[src/rtl/uart_pkg.sv]
// rtl/uart_pkg.sv - shared types and constants for the UART transmit arbiter
package uart_pkg;

    typedef enum logic [1:0] {
        ARB_IDLE,
        ARB_SEND,
        ARB_LOCK
    } arb_state_t;

    localparam int UART_BYTE_W = 8;

endpackage

[src/rtl/uart_rr_pick.sv]
// rtl/uart_rr_pick.sv - combinational rotating-priority search starting after 'last'
module uart_rr_pick #(
    parameter int N_REQ = 4,
    localparam int ID_W = $clog2(N_REQ)
) (
    input  logic [N_REQ-1:0] req,
    input  logic [ID_W-1:0]  last,
    output logic             any,
    output logic [ID_W-1:0]  winner
);

    int              v_idx;
    logic [ID_W-1:0] w_idx;

    // Scan from the lowest-priority offset down so the nearest hit after 'last' overwrites the rest.
    always_comb begin
        any    = 1'b0;
        winner = '0;
        v_idx  = 0;
        w_idx  = '0;
        for (int off = N_REQ; off >= 1; off--) begin
            v_idx = (int'(last) + off) % N_REQ;
            w_idx = ID_W'(v_idx);
            if (req[w_idx]) begin
                any    = 1'b1;
                winner = w_idx;
            end
        end
    end

endmodule

[src/rtl/uart_tx_arbiter.sv]
// rtl/uart_tx_arbiter.sv - round-robin byte arbiter in front of uart_tx; optional message lock via UART_ARB_LOCK_EN
module uart_tx_arbiter
    import uart_pkg::*;
#(
    parameter int N_REQ = 4,
    localparam int ID_W = $clog2(N_REQ)
) (
    input  logic                         clk_25mhz,
    input  logic                         reset_n,
    input  logic [N_REQ-1:0]             req_valid,
    input  logic [N_REQ*UART_BYTE_W-1:0] req_data,
    input  logic [N_REQ-1:0]             req_last,
    output logic [N_REQ-1:0]             req_ready,
    output logic                         tx_valid,
    output logic [UART_BYTE_W-1:0]       tx_data,
    input  logic                         tx_ready,
    output logic [ID_W-1:0]              grant_id,
    output logic                         busy
);

    arb_state_t             r_state;
    arb_state_t             w_state_next;
    logic [ID_W-1:0]        r_last;
    logic [ID_W-1:0]        r_grant_id;
    logic                   r_tx_valid;
    logic [UART_BYTE_W-1:0] r_tx_data;

    logic                   w_any;
    logic [ID_W-1:0]        w_winner;
    logic [ID_W-1:0]        w_sel;
    logic [N_REQ-1:0]       w_ready;
    logic                   w_accept;
    logic [UART_BYTE_W-1:0] w_bytes [N_REQ];

`ifdef UART_ARB_LOCK_EN
    logic                   r_last_flag;
`else
    logic                   w_unused_last;
    assign w_unused_last = ^req_last;
`endif

    uart_rr_pick #(.N_REQ(N_REQ)) u_pick (
        .req    (req_valid),
        .last   (r_last),
        .any    (w_any),
        .winner (w_winner)
    );

    always_comb begin
        for (int i = 0; i < N_REQ; i++) begin
            w_bytes[i] = req_data[i*UART_BYTE_W +: UART_BYTE_W];
        end
    end

    always_ff @(posedge clk_25mhz or negedge reset_n) begin
        if (!reset_n) begin
            r_state <= ARB_IDLE;
        end else begin
            r_state <= w_state_next;
        end
    end

    always_comb begin
        w_state_next = r_state;
        w_ready      = '0;
        w_sel        = w_winner;
        case (r_state)
            ARB_IDLE: begin
                if (w_any) begin
                    w_ready[w_winner] = 1'b1;
                    w_state_next      = ARB_SEND;
                end
            end
            ARB_SEND: begin
                if (tx_ready) begin
`ifdef UART_ARB_LOCK_EN
                    w_state_next = r_last_flag ? ARB_IDLE : ARB_LOCK;
`else
                    w_state_next = ARB_IDLE;
`endif
                end
            end
`ifdef UART_ARB_LOCK_EN
            ARB_LOCK: begin
                // Only the owner of the open message may continue; no timeout by design.
                w_sel               = r_grant_id;
                w_ready[r_grant_id] = req_valid[r_grant_id];
                if (req_valid[r_grant_id]) begin
                    w_state_next = ARB_SEND;
                end
            end
`endif
            default: begin
                w_state_next = ARB_IDLE;
            end
        endcase
    end

    assign w_accept = |(req_valid & w_ready);

    always_ff @(posedge clk_25mhz or negedge reset_n) begin
        if (!reset_n) begin
            r_tx_valid  <= 1'b0;
            r_tx_data   <= '0;
            r_grant_id  <= '0;
            r_last      <= ID_W'(N_REQ - 1);
`ifdef UART_ARB_LOCK_EN
            r_last_flag <= 1'b1;
`endif
        end else if (w_accept) begin
            r_tx_valid <= 1'b1;
            r_tx_data  <= w_bytes[w_sel];
            r_grant_id <= w_sel;
            if (r_state == ARB_IDLE) begin
                r_last <= w_sel;
            end
`ifdef UART_ARB_LOCK_EN
            r_last_flag <= req_last[w_sel];
`endif
        end else if (r_state == ARB_SEND && tx_ready) begin
            r_tx_valid <= 1'b0;
        end
    end

    assign req_ready = reset_n ? w_ready : '0;
    assign tx_valid  = r_tx_valid;
    assign tx_data   = r_tx_data;
    assign grant_id  = r_grant_id;
    assign busy      = (r_state != ARB_IDLE);

endmodule

[config.mk]
export PLATFORM = ihp-sg13g2
export DESIGN_NAME = uart_tx_arbiter
export DESIGN_NICKNAME = d
export VERILOG_FILES = /design/src/rtl/uart_pkg.sv /design/src/rtl/uart_rr_pick.sv /design/src/rtl/uart_tx_arbiter.sv
export SDC_FILE = /design/constraint.sdc
export NUM_CORES = 1
export LEC_CHECK = 0
export BUFFER_PORTS_ARGS = -buffer_cell sg13g2_buf_2
export CELL_PAD_IN_SITES_DETAIL_PLACEMENT = 0
export CELL_PAD_IN_SITES_GLOBAL_PLACEMENT = 2
export CORE_AREA = 17 17 86 106
export CTS_CLUSTER_SIZE = 6
export DETAILED_ROUTE_END_ITERATION = 7
export DIE_AREA = 0 0 103 123
export PLACE_DENSITY_LB_ADDON = 0.1
export SYNTH_ARGS = -nofsm -noshare
export SYNTH_HDL_FRONTEND = slang
export SYNTH_HIERARCHICAL = 1
export SYNTH_SLANG_ARGS = --single-unit
export TNS_END_PERCENT = 1
[constraint.sdc]
create_clock -name clk_25mhz -period 1.9 [get_ports clk_25mhz]
set_input_delay 0.38 -clock clk_25mhz [delete_from_list [all_inputs] [get_ports clk_25mhz]]
set_output_delay 0.38 -clock clk_25mhz [all_outputs]
set_load 0.01 [all_outputs]
# Yosys cells after proc, flatten, opt, wreduce, memory -nomap -nowiden
# Cells that the tools add are included.
# Widths: inputs -> output; s select.
[totals]
rom_bits = 0
ff_bits = 15
mem_bits_rw = 0
latchBits = 0
mem_count = 0
inputBits = 43
[op_classes]
bitwise_logic = 2
order_cmp = 7
n_mux = 29
eq_ne = 3
div = 0
n_shift = 0
multipliers = 0
n_addsub = 4
n_reduce_logical = 8
[op_table]
columns = ["cell", "n"]
rows = [
  ["$bmux 8 s2", 1],
  ["$mux 8", 2],
  ["$lt 2x3->1 const B", 5],
  ["$mux 2", 6],
  ["$mux 4", 3],
  ["$mux 1", 11],
  ["$bmux 1 s2", 4],
  ["$add 2x1->2 const B", 2],
  ["$add 2x2->2 const B", 2],
  ["$and 4x4->4", 1],
  ["$pmux 2 s2", 1],
  ["$reduce_and 2->1", 2],
  ["$reduce_bool 2->1", 2],
  ["$reduce_or 4->1", 1],
  ["$ge 3x3->1 const B", 1],
  ["$not 2->3", 1],
  ["$demux 1 s2", 1],
  ["$eq 2x1->1 const B", 1],
  ["$ge 2x1->1 const B", 1],
  ["$logic_and 1x1->1", 2],
  ["$logic_not 2->1", 1],
  ["$ne 2x1->1 const B", 1],
  ["$ne 2x2->1 const B", 1],
]

# Logic depth before layout (Yosys ltp)
# Gate-level depths: netlist of the first run.
[logic_depth]
depth_word = 16
depth_mapped = 10

# Modules after synthesis
# The synthesis of the first run kept the hierarchy.
[modules_own_cells]
columns = ["module", "area_each_um2", "cells_per_inst", "n_inst", "seq_area_each_um2"]
rows = [
  ["uart_tx_arbiter", 1447.9, 57, 1, 685.8],
  ["uart_rr_pick", 141.5, 15, 1, 0.0],
]

# Worst setup path after synthesis of the first run
# Ideal clock, no wire load.
[synth_path]
kind = "input to output"
startpoint = "in req_valid[3]"
endpoint = "out req_ready[2]"
t_arrival_ns = 1.246
cell_stages = 6
slack_ns = 0.274
n_path_buf = 1
path_cell_list = "nor2b_1 -> a21oi_1 -> a21oi_1 -> buf_1 -> nand3_1 -> nor2_1"
[synth_between]
elab_chain_cells = 13
[synth_lines]
columns = ["item", "line", "rtl"]
rows = [
  ["start: declaration", "uart_tx_arbiter.sv:10", "input logic [N_REQ-1:0] req_valid,"],
  ["$bmux 1 s2", "uart_rr_pick.sv:24", "if (req[w_idx]) begin"],
  ["$mux 1 (implied by the code)", "uart_rr_pick.sv:24", ""],
  ["$mux 2 (3 in series)", "uart_rr_pick.sv:24", ""],
  ["$mux 2 *", "uart_rr_pick.sv:24", ""],
  ["named net w_sel[1]", "uart_tx_arbiter.sv:30", "logic [ID_W-1:0] w_sel;"],
  ["$lt 2x3->1 (implied by the code) / $ge 2x1->1 (equally long branches)", "uart_tx_arbiter.sv:70", "w_ready[w_winner] = 1'b1;"],
  ["$logic_and 1x1->1 (implied by the code)", "uart_tx_arbiter.sv:70", ""],
  ["$mux 1 (implied by the code)", "uart_tx_arbiter.sv:70", ""],
  ["$demux 1 s2 *", "uart_tx_arbiter.sv:70", ""],
  ["$mux 4 *", "uart_tx_arbiter.sv:69", "if (w_any) begin"],
  ["$mux 4 *", "uart_tx_arbiter.sv:67", "case (r_state)"],
  ["$mux 4 *", "uart_tx_arbiter.sv:125", "assign req_ready = reset_n ? w_ready : '0;"],
  ["end: declaration", "uart_tx_arbiter.sv:13", "output logic [N_REQ-1:0] req_ready,"],
]
# The timed path passes the listed nets; every way through them passes the cells marked *. The select of a mux whose other input is x is not followed.

# Worst setup path after layout of the first run
[layout_path]
startpoint = "reg r_last[1]"
endpoint = "out req_ready[0]"
[layout_between]
elab_chain_cells = 14
[layout_lines]
columns = ["item", "line", "rtl"]
rows = [
  ["start: declaration", "uart_tx_arbiter.sv:23", "logic [ID_W-1:0] r_last;"],
  ["start signal: assignment", "uart_tx_arbiter.sv:106", "r_last <= ID_W'(N_REQ - 1);"],
  ["start signal: assignment", "uart_tx_arbiter.sv:115", "r_last <= w_sel;"],
  ["$add 2x1->2", "uart_rr_pick.sv:22", "v_idx = (int'(last) + off) % N_REQ;"],
  ["$bmux 1 s2", "uart_rr_pick.sv:24", ""],
  ["$mux 1 (implied by the code)", "uart_rr_pick.sv:24", ""],
  ["$mux 2 (3 in series)", "uart_rr_pick.sv:24", ""],
  ["$mux 2 *", "uart_rr_pick.sv:24", ""],
  ["named net w_sel[0]", "uart_tx_arbiter.sv:30", ""],
  ["$lt 2x3->1 (implied by the code) / $ge 2x1->1 (equally long branches)", "uart_tx_arbiter.sv:70", ""],
  ["$logic_and 1x1->1 (implied by the code)", "uart_tx_arbiter.sv:70", ""],
  ["$mux 1 (implied by the code)", "uart_tx_arbiter.sv:70", ""],
  ["$demux 1 s2 *", "uart_tx_arbiter.sv:70", ""],
  ["$mux 4 *", "uart_tx_arbiter.sv:69", ""],
  ["$mux 4 *", "uart_tx_arbiter.sv:67", ""],
  ["$mux 4 *", "uart_tx_arbiter.sv:125", ""],
]
# Marked as above.

==> impl_metrics.prom, run 1 <==
# TYPE chip_impl_metric gauge
chip_impl_metric{name="die_x",unit="um"} 103
chip_impl_metric{name="clkSlewWorstSetupHoldPaths",unit="ns"} 0.05
chip_impl_info{name="topRoutingLayerUsed",value="Metal4"} 1
chip_impl_metric{name="synthesis.nets",unit=""} 115
chip_impl_info{name="grt_setup_unrepaired",value="no"} 1
chip_impl_info{name="critical_path.startpoint_type",value="flip-flop"} 1
chip_impl_metric{name="min_period_over_period",unit="%"} 91.9
chip_impl_info{name="final_cell_mix",value="buf_2, dfrbpq_1, mux2_1, mux4_1, buf_1"} 1
chip_impl_info{name="clock_tree_from_tritoncts",value="done"} 1
chip_impl_info{name="hold_path_class",value="reg2reg"} 1
chip_impl_metric{name="synthesis.area",unit="sq um"} 1590
chip_impl_metric{name="routed_wirelength",unit="um"} 4070
chip_impl_metric{name="die_h",unit="um"} 123
chip_impl_info{name="clockRootBuffer",value="buf_4"} 1
chip_impl_metric{name="fmax",unit="GHz"} 0.573
chip_impl_metric{name="power.leakage",unit="nW"} 252
chip_impl_metric{name="grt_pass1_wl",unit="um"} 5900
chip_impl_metric{name="post_cts_resize_count",unit=""} 0
chip_impl_metric{name="metal2Wirelength",unit="um"} 2400
chip_impl_metric{name="power_per_cell_area",unit="nW/um^2"} 673
chip_impl_metric{name="clockBufferDepth",unit=""} 2
chip_impl_info{name="timing_worst_setup_path_type",value="reg2out"} 1
chip_impl_metric{name="cap_violations",unit=""} 0
chip_impl_metric{name="postCtsHoldBufs",unit=""} 0
chip_impl_metric{name="track_usage",unit="%"} 4.45
chip_impl_metric{name="fanout_violations",unit=""} 0
chip_impl_metric{name="final.hold.worst_slack",unit="ns"} 0.314
chip_impl_metric{name="grt_overflow",unit=""} 0
chip_impl_info{name="yosysTopAreaCell",value="dfrbpq_1"} 1
chip_impl_metric{name="tapcell.inserted",unit=""} 0
chip_impl_metric{name="hold_violations",unit=""} 0
chip_impl_metric{name="crit_arrival",unit="ns"} 1.37
chip_impl_info{name="crit_slowest_cell",value="buf_1"} 1
chip_impl_metric{name="share_of_cells_above_drive_strength_1",unit="%"} 45.9
chip_impl_metric{name="synth_seq_cells",unit=""} 14
chip_impl_metric{name="core_area",unit="sq um"} 5970
chip_impl_metric{name="cp_slowest_stage_delay",unit="ns"} 0.20
chip_impl_metric{name="max_slew_margin",unit="%"} 88.2
chip_impl_info{name="outcome",value="finished clean"} 1
chip_impl_metric{name="post_layout_min_period",unit="ns"} 1.75
chip_impl_metric{name="fin_skew",unit="ns"} 0.00472
chip_impl_metric{name="final.setup.tns",unit="ns"} 0
chip_impl_metric{name="clock_sink_count",unit=""} 14
chip_impl_metric{name="design.portCount",unit=""} 59
chip_impl_metric{name="synthesis.yosys.warnings",unit=""} 4
chip_impl_metric{name="setup_viol",unit=""} 0
chip_impl_info{name="crit_path_end_kind",value="output port"} 1
chip_impl_info{name="crit_chain",value="inv_1 > mux2_1 > a22oi_1 > o21ai_1 > buf_1 > nor3_1 > buf_2"} 1
chip_impl_metric{name="antenna_violations_before_repair",unit=""} 0
chip_impl_info{name="mostFrequentLayoutCell",value="buf_2"} 1
chip_impl_metric{name="grt_pass1_vias",unit=""} 835
chip_impl_metric{name="cts-buffers-inserted",unit=""} 3
chip_impl_metric{name="dpl_worst_slack",unit="ns"} 0.0914
chip_impl_metric{name="detail-route-antenna-nets",unit=""} 0
chip_impl_info{name="ranking_of_synthesized_cells_by_area",value="dfrbpq_1, mux4_1, mux2_1, buf_8, a21oi_1"} 1
chip_impl_metric{name="initial_utilization",unit="%"} 26.6
chip_impl_metric{name="fin_nets",unit=""} 180
chip_impl_metric{name="drt-vias-per-instance",unit=""} 5.45
chip_impl_metric{name="dp_hpwl",unit="um"} 3530
chip_impl_metric{name="cts-htree-levels",unit=""} 1
chip_impl_metric{name="finalWeightedCongestion",unit=""} 0.486
chip_impl_metric{name="drt-wirelength-per-cell",unit="um"} 30.1
chip_impl_metric{name="peak_ir_drop_on_the_vdd_network",unit="mV"} 3.76
chip_impl_metric{name="syn-instance-count",unit=""} 72
chip_impl_metric{name="dr.pass1.iters",unit=""} 4
chip_impl_metric{name="synth_top_cell_area_share",unit="%"} 43.2
chip_impl_metric{name="drt_first_iter_violations",unit=""} 34
chip_impl_metric{name="syn_avg_cell_area",unit="sq um"} 22.1
chip_impl_metric{name="worst_margin_pin_slew",unit="ns"} 0.296
chip_impl_metric{name="drc",unit=""} 0
chip_impl_metric{name="port_buffers",unit=""} 54
chip_impl_metric{name="cts_setup_buffers",unit=""} 0
chip_impl_metric{name="wl_metal4",unit="um"} 7
chip_impl_metric{name="design.die.area",unit="sq um"} 12700
chip_impl_metric{name="synth.distinct_cells",unit=""} 21
chip_impl_metric{name="metal3WireLength",unit="um"} 1660
chip_impl_metric{name="num_vias",unit=""} 736
chip_impl_metric{name="synth_sequential_area_ratio",unit="%"} 43.2
chip_impl_metric{name="clk-insertion-delay-late",unit="ns"} 0.18
chip_impl_metric{name="placement_rows",unit=""} 23
chip_impl_metric{name="critical_path.max_fanout",unit=""} 6
chip_impl_metric{name="n_antenna_cell",unit=""} 0
chip_impl_metric{name="worst_ep_required_time",unit="ns"} 1.52
chip_impl_metric{name="fin_ws",unit="ns"} 0.154
chip_impl_metric{name="grt_start_max_net_pins",unit=""} 8
chip_impl_metric{name="synthToLayoutAreaGrowth",unit="%"} 35.4
chip_impl_metric{name="slew_violations",unit=""} 0
[routing by layer]
layer	track usage, %	up-vias
Metal5	0	-
Metal4	0	0
Metal1	-	410
Metal3	6.63	2
Metal2	11.8	324
[power by group]
group	internal [mW]	switching [mW]	total, mW
clock network	0.0584	0.0619	0.121
logic	0.408	0.271	0.679
registers	0.605	0.0454	0.650
[cell families after synthesis]
logic type	after synthesis	synth area share (%)
multiplexers	21	34.0
flip-flops	14	43.2
AND/OR/NAND/NOR	19	11.5
buffers and inverters	9	5.59
AO/OA/AOI/OAI	9	5.71
[metrics by stage]
| step | util, % | cell area [sq um] | cells | power, mW |
|---|---|---|---|---|
| floorplan | - | 1590 | 72 | 1.13 |
| global placement | 35.3 | 2110 | 132 | 1.34 |
| detailed placement | 35.3 | 2110 | 132 | 1.35 |
| CTS | 36.1 | 2150 | 135 | 1.47 |
| global route | 36.1 | 2150 | 135 | 1.54 |
| finish | 36.1 | 2150 | 135 | 1.45 |
[flip-flops by register name, indices dropped and copies added, names as in the netlist]
signal and count:
tx_data 8, grant_id 2, r_last 2, r_state 1
tx_valid 1
[final cells by class]
class                           instances  area [sq um]
Clock buffer                            3          43.5
Multi-Input combinational cell         49           815
Sequential cell                        14           686
Fill cell                             386          3820
Inverter                                5          27.2
Timing Repair Buffer                   64           581
[Yosys cell counts]
cell and n:
and3_2 1, nand2b_1 3, a21oi_1 5, nand2_1 3
nor2b_2 1, a22oi_1 1, buf_1 2, nor3_1 2
o21ai_1 1, or4_1 1, nor2_1 3, nor2b_1 2
mux2_1 13, inv_1 5, nand2b_2 1, nand3b_1 1
buf_8 2, dfrbpq_1 14, a21o_1 2, mux4_1 8
nand3_1 1
[critical path: cells and delay by family (launching register included)]
family / cells / cell delay (ns)
AO/OA/AOI/OAI: 2 / 0.28
AND/OR/NAND/NOR: 1 / 0.14
buffers and inverters: 3 / 0.42
multiplexers: 1 / 0.19
flip-flops: 1 / 0.18
[worst paths after layout]
| path | start | endpoint | slack [ns] | cells after the start |
|---|---|---|---|---|
| worst max-delay path | r_last[1]$_DFFE_PN1P_ | req_ready[0] | 0.15 | 7 |
| worst min-delay path | grant_id[1]$_DFFE_PN0P_ | grant_id[1]$_DFFE_PN0P_ | 0.31 | 1 |
| worst max register to register | r_last[1]$_DFFE_PN1P_ | tx_data[6]$_DFFE_PN0P_ | 0.31 | 9 |
| worst min register to register | grant_id[1]$_DFFE_PN0P_ | grant_id[1]$_DFFE_PN0P_ | 0.31 | 1 |
| max in group asynchronous | reset_n | tx_data[5]$_DFFE_PN0P_ | 1.01 | 3 |
| min in group asynchronous | reset_n | r_last[0]$_DFFE_PN1P_ | 0.43 | 1 |
(Power assumes the default switching activity.)
==> run 2: changes to the inputs <==
- PLACE_DENSITY_LB_ADDON: 0.1 -> 0.05
- TNS_END_PERCENT: 1 -> default
==> run 2 against run 1 <==
- maximum frequency increased by 1.4%
- first-iteration DRC count down 44%
- critical path type unchanged
- clock-buffer cell count did not move
- largest power group unchanged
- clock skew shrank 0.0032 ns
- register-to-register slack is essentially flat
- setup slack better by 0.024 ns
- sequential share of layout area is 0.44 points higher
- final cell count decreased by 1.5%
==> impl_metrics.prom, run 2 (synthesis gave the netlist of run 1 again) <==
# TYPE chip_impl_metric gauge
chip_impl_metric{name="grt_pass1_wl",unit="um"} 6100
chip_impl_metric{name="timing.reg2reg.worst_path_depth",unit=""} 9
chip_impl_metric{name="wl_metal4",unit="um"} 7
chip_impl_info{name="critical_path.startpoint_type",value="flip-flop"} 1
chip_impl_metric{name="dpl_worst_slack",unit="ns"} 0.0777
chip_impl_metric{name="drc",unit=""} 0
chip_impl_metric{name="dp_hpwl",unit="um"} 3510
chip_impl_info{name="final_cell_mix",value="buf_2, dfrbpq_1, mux2_1, mux4_1, buf_1"} 1
chip_impl_metric{name="grt_pass1_vias",unit=""} 843
chip_impl_metric{name="global_route.usage.metal4",unit="%"} 0
chip_impl_metric{name="grtUsagemetal2",unit="%"} 11.7
chip_impl_metric{name="cts-buffers-inserted",unit=""} 3
chip_impl_info{name="grt_setup_unrepaired",value="no"} 1
chip_impl_metric{name="crit_arrival",unit="ns"} 1.34
chip_impl_info{name="grt_busiest_layer",value="Metal2"} 1
chip_impl_metric{name="initial_utilization",unit="%"} 26.6
chip_impl_metric{name="clockPowerShare",unit="%"} 8.2
chip_impl_metric{name="peak_ir_drop_on_the_vdd_network",unit="mV"} 5.17
chip_impl_metric{name="final_core_util",unit="%"} 35.6
chip_impl_metric{name="final.fill_count",unit=""} 410
chip_impl_metric{name="design.die.area",unit="sq um"} 12700
chip_impl_metric{name="multi_input_area",unit="sq um"} 815
chip_impl_metric{name="min_delay_path_depth",unit=""} 1
chip_impl_metric{name="power.leakage",unit="nW"} 249
chip_impl_metric{name="postCtsHoldBufs",unit=""} 0
chip_impl_info{name="clockRootBuffer",value="buf_4"} 1
chip_impl_info{name="r2r_start",value="r_last[1]$_DFFE_PN1P_"} 1
chip_impl_metric{name="core_area",unit="sq um"} 5970
chip_impl_metric{name="fin_ws",unit="ns"} 0.178
chip_impl_metric{name="fin_skew",unit="ns"} 0.00151
chip_impl_metric{name="placement_rows",unit=""} 23
chip_impl_metric{name="finalWeightedCongestion",unit=""} 0.499
chip_impl_metric{name="seqPwrFrac",unit="%"} 45.7
chip_impl_metric{name="setup_viol",unit=""} 0
chip_impl_metric{name="track_usage",unit="%"} 4.55
chip_impl_metric{name="number_of_flip_flops_in_the_largest_register",unit=""} 8
chip_impl_metric{name="p_int",unit="mW"} 1.05
chip_impl_metric{name="fin_nets",unit=""} 178
chip_impl_info{name="timing_worst_setup_path_type",value="reg2out"} 1
chip_impl_metric{name="final-seq-area",unit="sq um"} 686
chip_impl_metric{name="grt.metal3_usage",unit="%"} 7.08
chip_impl_info{name="clock_tree_from_tritoncts",value="done"} 1
chip_impl_metric{name="design.portCount",unit=""} 59
chip_impl_metric{name="clkSlewWorstSetupHoldPaths",unit="ns"} 0.05
chip_impl_metric{name="max_slew_margin",unit="%"} 87.6
chip_impl_metric{name="net-switching-power",unit="uW"} 370
chip_impl_metric{name="cap_violations",unit=""} 0
chip_impl_metric{name="cts-htree-levels",unit=""} 1
chip_impl_metric{name="hold_violations",unit=""} 0
chip_impl_metric{name="worst_margin_pin_slew",unit="ns"} 0.312
chip_impl_info{name="mostFrequentLayoutCell",value="buf_2"} 1
chip_impl_metric{name="clockBufferDepth",unit=""} 2
chip_impl_info{name="rr_endpoint",value="tx_data[4]$_DFFE_PN0P_"} 1
chip_impl_metric{name="synthToLayoutAreaGrowth",unit="%"} 33.6
chip_impl_metric{name="die_h",unit="um"} 123
chip_impl_metric{name="tapcell.inserted",unit=""} 0
chip_impl_metric{name="post_cts_resize_count",unit=""} 0
chip_impl_metric{name="min_period_over_period",unit="%"} 90.6
chip_impl_metric{name="antenna_violations_before_repair",unit=""} 0
chip_impl_metric{name="comb_power_share",unit="%"} 46.2
chip_impl_metric{name="routed_wirelength",unit="um"} 4090
chip_impl_metric{name="worst_ep_required_time",unit="ns"} 1.52
chip_impl_metric{name="worst-r2r-setup-slack",unit="ns"} 0.31
chip_impl_metric{name="metal3WireLength",unit="um"} 1870
chip_impl_metric{name="drt_first_iter_violations",unit=""} 19
chip_impl_metric{name="detail-route-antenna-nets",unit=""} 0
chip_impl_metric{name="share_of_total_power_consumed_by_net_switching",unit="%"} 26.0
chip_impl_metric{name="die_x",unit="um"} 103
chip_impl_metric{name="dr.pass1.iters",unit=""} 4
chip_impl_metric{name="n_antenna_cell",unit=""} 0
chip_impl_info{name="worst_hold_path.endpoint",value="tx_valid$_DFFE_PN0P_"} 1
chip_impl_metric{name="final.setup.tns",unit="ns"} 0
chip_impl_metric{name="clock_sink_count",unit=""} 14
chip_impl_metric{name="fmax",unit="GHz"} 0.581
chip_impl_metric{name="post_layout_min_period",unit="ns"} 1.72
chip_impl_metric{name="num_vias",unit=""} 748
chip_impl_info{name="hold_path_class",value="reg2reg"} 1
chip_impl_metric{name="fanout_violations",unit=""} 0
chip_impl_metric{name="power_per_cell_area",unit="nW/um^2"} 671
chip_impl_metric{name="port_buffers",unit=""} 54
chip_impl_metric{name="grt_overflow",unit=""} 0
chip_impl_metric{name="slew_violations",unit=""} 0
chip_impl_metric{name="critical_path.max_fanout",unit=""} 6
chip_impl_metric{name="grt_start_max_net_pins",unit=""} 8
chip_impl_info{name="crit_path_end_kind",value="output port"} 1
chip_impl_metric{name="share_of_cells_above_drive_strength_1",unit="%"} 46.6
chip_impl_info{name="min_from",value="tx_valid$_DFFE_PN0P_"} 1
chip_impl_metric{name="drt-vias-per-instance",unit=""} 5.62
chip_impl_metric{name="cts_setup_buffers",unit=""} 0
chip_impl_metric{name="metal2Wirelength",unit="um"} 2220
chip_impl_metric{name="clk-insertion-delay-late",unit="ns"} 0.17
chip_impl_info{name="outcome",value="finished clean"} 1
chip_impl_metric{name="drt-wirelength-per-cell",unit="um"} 30.8
-- run 2: cell count changes in the layout (fill, tap and decap cells not counted), sizes merged --
cell	change
buf	-2
-- run 2: how the worst max path moves through the flow --
| stage | start | endpoint | slack, ns | depth (start not counted) |
|---|---|---|---|---|
| 2_1_floorplan | req_valid[3] | req_ready[2] | 0.27 | 6 |
| 3_3_place_gp | req_valid[3] | tx_data[4]$_DFFE_PN0P_ | 0.13 | 9 |
| 3_5_place_dp | req_valid[3] | tx_data[4]$_DFFE_PN0P_ | 0.08 | 9 |
| 4_1_cts | r_last[1]$_DFFE_PN1P_ | req_ready[0] | 0.15 | 7 |
| 5_1_grt | req_valid[3] | req_ready[0] | 0.03 | 7 |
| 6_report | r_last[1]$_DFFE_PN1P_ | req_ready[0] | 0.18 | 7 |
-- run 2: per-layer routing --
metal	up-vias	part of all wire, %
Metal1	408	-
Metal2	338	54
Metal3	2	46
Metal4	0	0.17
Metal5	-	0
-- run 2: metrics by stage --
| stage | power [mW] | area, sq um | hold WS, ns | std cells |
|---|---|---|---|---|
| floorplan | 1.13 | 1590 | 0.299 | 72 |
| global placement | 1.32 | 2080 | 0.300 | 130 |
| detailed placement | 1.33 | 2080 | 0.303 | 130 |
| CTS | 1.45 | 2120 | 0.318 | 133 |
| global route | 1.53 | 2120 | 0.330 | 133 |
| finish | 1.42 | 2120 | 0.314 | 133 |
-- run 2: final cells by class --
class / count / share of cell area [%]
timing repair buffer: 62 / 26.0
inverter: 5 / 1.28
multi-input combinational: 49 / 38.4
sequential: 14 / 32.3
clock buffer: 3 / 2.05
-- run 2: power groups by stage --
stage          Combinational (mW)  Sequential (mW)  Clock (mW)
3_3_place_gp                0.667            0.655           0
5_1_grt                     0.730            0.665       0.135
6_report                    0.657            0.650       0.116
2_1_floorplan               0.455            0.676           0
3_5_place_dp                0.676            0.656           0
4_1_cts                     0.678            0.653       0.122
-- run 2: critical path: stages (launching register included) --
cell	delay [ns]
dfrbpq_1	0.18
inv_1	0.09
mux2_1	0.19
a22oi_1	0.09
o21ai_1	0.16
buf_1	0.21
nor3_1	0.14
buf_2	0.12
==> run 3: changes to the inputs <==
- BUFFER_PORTS_ARGS: -buffer_cell sg13g2_buf_2 -> default
- CORE_AREA: 17 17 86 106 -> 17 17 83 86
- DIE_AREA: 0 0 103 123 -> 0 0 100 103
- DONT_BUFFER_PORTS: default -> 1
==> run 3 against run 2 <==
- register-to-register slack better by 0.04 ns
- sequential share of layout area grew 10 points
- setup slack improved by 0.044 ns
- utilization up 2.8 points
- critical endpoint is now req_ready[2]
==> impl_metrics.prom, run 3 (synthesis gave the netlist of run 1 again) <==
# TYPE chip_impl_metric gauge
chip_impl_info{name="clock_tree_from_tritoncts",value="done"} 1
chip_impl_metric{name="setup_viol",unit=""} 0
chip_impl_metric{name="share_of_total_power_consumed_by_net_switching",unit="%"} 25.7
chip_impl_metric{name="fanout_violations",unit=""} 0
chip_impl_metric{name="core_area",unit="sq um"} 4190
chip_impl_metric{name="post_cts_resize_count",unit=""} 0
chip_impl_metric{name="grt_pass1_wl",unit="um"} 4870
chip_impl_info{name="final_cell_mix",value="dfrbpq_1, mux2_1, mux4_1"} 1
chip_impl_metric{name="final_core_util",unit="%"} 38.4
chip_impl_metric{name="multi_input_area",unit="sq um"} 815
chip_impl_metric{name="finalWeightedCongestion",unit=""} 0.532
chip_impl_metric{name="cts-buffers-inserted",unit=""} 3
chip_impl_metric{name="initial_utilization",unit="%"} 37.9
chip_impl_metric{name="dr.pass1.iters",unit=""} 2
chip_impl_metric{name="die_h",unit="um"} 103
chip_impl_info{name="grt_setup_unrepaired",value="no"} 1
chip_impl_info{name="crit_chain",value="inv_1 > mux2_1 > a22oi_1 > o21ai_1 > buf_1 > buf_1 > nor2_1"} 1
chip_impl_metric{name="worst-r2r-setup-slack",unit="ns"} 0.35
chip_impl_metric{name="grt_overflow",unit=""} 0
chip_impl_metric{name="design.die.area",unit="sq um"} 10300
chip_impl_metric{name="seqPwrFrac",unit="%"} 54.5
chip_impl_metric{name="antenna_violations_before_repair",unit=""} 0
chip_impl_metric{name="cp_slowest_stage_delay",unit="ns"} 0.19
chip_impl_info{name="timing_worst_setup_path_type",value="reg2out"} 1
chip_impl_metric{name="n_antenna_cell",unit=""} 0
chip_impl_metric{name="post_layout_min_period",unit="ns"} 1.68
chip_impl_metric{name="comb_power_share",unit="%"} 38.5
chip_impl_metric{name="slew_violations",unit=""} 0
chip_impl_metric{name="power_per_cell_area",unit="nW/um^2"} 789
chip_impl_metric{name="peak_ir_drop_on_the_vdd_network",unit="mV"} 1.86
chip_impl_info{name="mostFrequentLayoutCell",value="dfrbpq_1"} 1
chip_impl_metric{name="clockBufferDepth",unit=""} 2
chip_impl_info{name="critical_path.most_common_cell",value="buf_1"} 1
chip_impl_metric{name="fin_nets",unit=""} 122
chip_impl_metric{name="p_int",unit="uW"} 943
chip_impl_metric{name="cts-htree-levels",unit=""} 1
chip_impl_metric{name="global_route.usage.metal4",unit="%"} 0
chip_impl_metric{name="clk-insertion-delay-late",unit="ns"} 0.17
chip_impl_metric{name="grt_start_max_net_pins",unit=""} 17
chip_impl_metric{name="port_buffers",unit=""} 0
chip_impl_metric{name="final.fill_count",unit=""} 259
chip_impl_metric{name="drc",unit=""} 0
chip_impl_metric{name="postCtsHoldBufs",unit=""} 0
chip_impl_metric{name="cap_violations",unit=""} 0
chip_impl_metric{name="drt-wirelength-per-cell",unit="um"} 42.2
chip_impl_metric{name="number_of_flip_flops_in_the_largest_register",unit=""} 8
chip_impl_metric{name="grt_pass1_vias",unit=""} 653
chip_impl_metric{name="hold_violations",unit=""} 0
chip_impl_metric{name="placement_rows",unit=""} 17
chip_impl_info{name="crit_slowest_cell",value="dfrbpq_1"} 1
chip_impl_metric{name="detail-route-antenna-nets",unit=""} 0
chip_impl_info{name="critical_path.startpoint_type",value="flip-flop"} 1
chip_impl_metric{name="power.leakage",unit="nW"} 170
chip_impl_metric{name="num_vias",unit=""} 537
chip_impl_metric{name="min_period_over_period",unit="%"} 88.3
chip_impl_metric{name="final.setup.tns",unit="ns"} 0
chip_impl_metric{name="dp_hpwl",unit="um"} 2730
chip_impl_metric{name="design.portCount",unit=""} 59
chip_impl_metric{name="crit_arrival",unit="ns"} 1.30
chip_impl_info{name="crit_path_end_kind",value="output port"} 1
chip_impl_metric{name="worst_ep_required_time",unit="ns"} 1.52
chip_impl_metric{name="fin_skew",unit="ns"} 0.00630
chip_impl_metric{name="clkSlewWorstSetupHoldPaths",unit="ns"} 0.08
chip_impl_metric{name="final.hold.worst_slack",unit="ns"} 0.293
chip_impl_metric{name="final-seq-area",unit="sq um"} 686
chip_impl_metric{name="routed_wirelength",unit="um"} 3250
chip_impl_metric{name="final_cell_count_no_fill",unit=""} 77
chip_impl_metric{name="synthToLayoutAreaGrowth",unit="%"} 1.26
chip_impl_metric{name="cts_setup_buffers",unit=""} 0
chip_impl_metric{name="grt.metal3_usage",unit="%"} 7.78
chip_impl_metric{name="track_usage",unit="%"} 4.50
chip_impl_metric{name="share_of_cells_above_drive_strength_1",unit="%"} 11.7
chip_impl_metric{name="worst_margin_pin_slew",unit="ns"} 0.247
chip_impl_info{name="hold_path_class",value="in2async"} 1
chip_impl_metric{name="max_slew_margin",unit="%"} 90.2
chip_impl_metric{name="tapcell.inserted",unit=""} 0
chip_impl_metric{name="fmax",unit="GHz"} 0.596
chip_impl_info{name="grt_busiest_layer",value="Metal2"} 1
chip_impl_metric{name="drt_first_iter_violations",unit=""} 21
chip_impl_metric{name="net-switching-power",unit="uW"} 327
chip_impl_metric{name="grtUsagemetal2",unit="%"} 10.4
chip_impl_metric{name="die_x",unit="um"} 100
chip_impl_info{name="outcome",value="finished clean"} 1
chip_impl_metric{name="clock_sink_count",unit=""} 14
chip_impl_metric{name="clockPowerShare",unit="%"} 7.0
chip_impl_info{name="clockRootBuffer",value="buf_2"} 1
chip_impl_metric{name="place.detailed.instances",unit=""} 74
chip_impl_metric{name="critical_path.max_fanout",unit=""} 8
chip_impl_metric{name="drt-vias-per-instance",unit=""} 6.97
-- run 3: changes by cell type in the layout (fill, tap and decap cells not counted), sizes merged --
cell,delta
buf,-56
-- run 3: final cells by class --
| cell class | count | share of cell area, % |
|---|---|---|
| Clock buffer | 3 | 1.69 |
| Sequential cell | 14 | 42.6 |
| Timing Repair Buffer | 6 | 3.38 |
| Multi-Input combinational cell | 49 | 50.6 |
| Inverter | 5 | 1.69 |
-- run 3: critical path, delay by kind of cell (launching register included) --
| family | cells | cell delay (ns) |
|---|---|---|
| muxes | 1 | 0.18 |
| DFF | 1 | 0.19 |
| AOI/OAI and AO/OA | 2 | 0.20 |
| buffers and inverters | 3 | 0.39 |
| and+or+nand+nor | 1 | 0.16 |
-- run 3: power by group through the flow --
stage                     logic (mW)  registers (mW)  clock network (mW)
after floorplan                0.455           0.676                   0
after global placement         0.490           0.707                   0
after detailed placement       0.499           0.706                   0
after CTS                      0.498           0.699              0.0941
after global routing           0.540           0.707               0.107
final                          0.489           0.692              0.0894
-- run 3: metrics by stage --
stage                     area, sq um  setup slack, ns  total power, mW
final                            1610            0.222             1.27
after global routing             1610           0.0621             1.35
after CTS                        1610            0.173             1.29
after detailed placement         1580            0.243             1.21
after global placement           1580            0.263             1.20
after floorplan                  1590            0.274             1.13
-- run 3: path summary, 6_finish.rpt --
kind	start	endpoint	cells after the start
max	r_last[1]$_DFFE_PN1P_	req_ready[2]	7
min	reset_n	tx_data[2]$_DFFE_PN0P_	0
max reg2reg	r_last[1]$_DFFE_PN1P_	r_last[0]$_DFFE_PN1P_	9
min reg2reg	r_last[0]$_DFFE_PN1P_	r_last[0]$_DFFE_PN1P_	1
max in group asynchronous	reset_n	r_last[1]$_DFFE_PN1P_	0
min in group clk_25mhz	r_last[0]$_DFFE_PN1P_	r_last[0]$_DFFE_PN1P_	1
-- run 3: metal layers --
layer	wire [um]	part of all wire, %
Metal5	0	0
Metal4	0	0
Metal3	1580	48
Metal2	1680	52
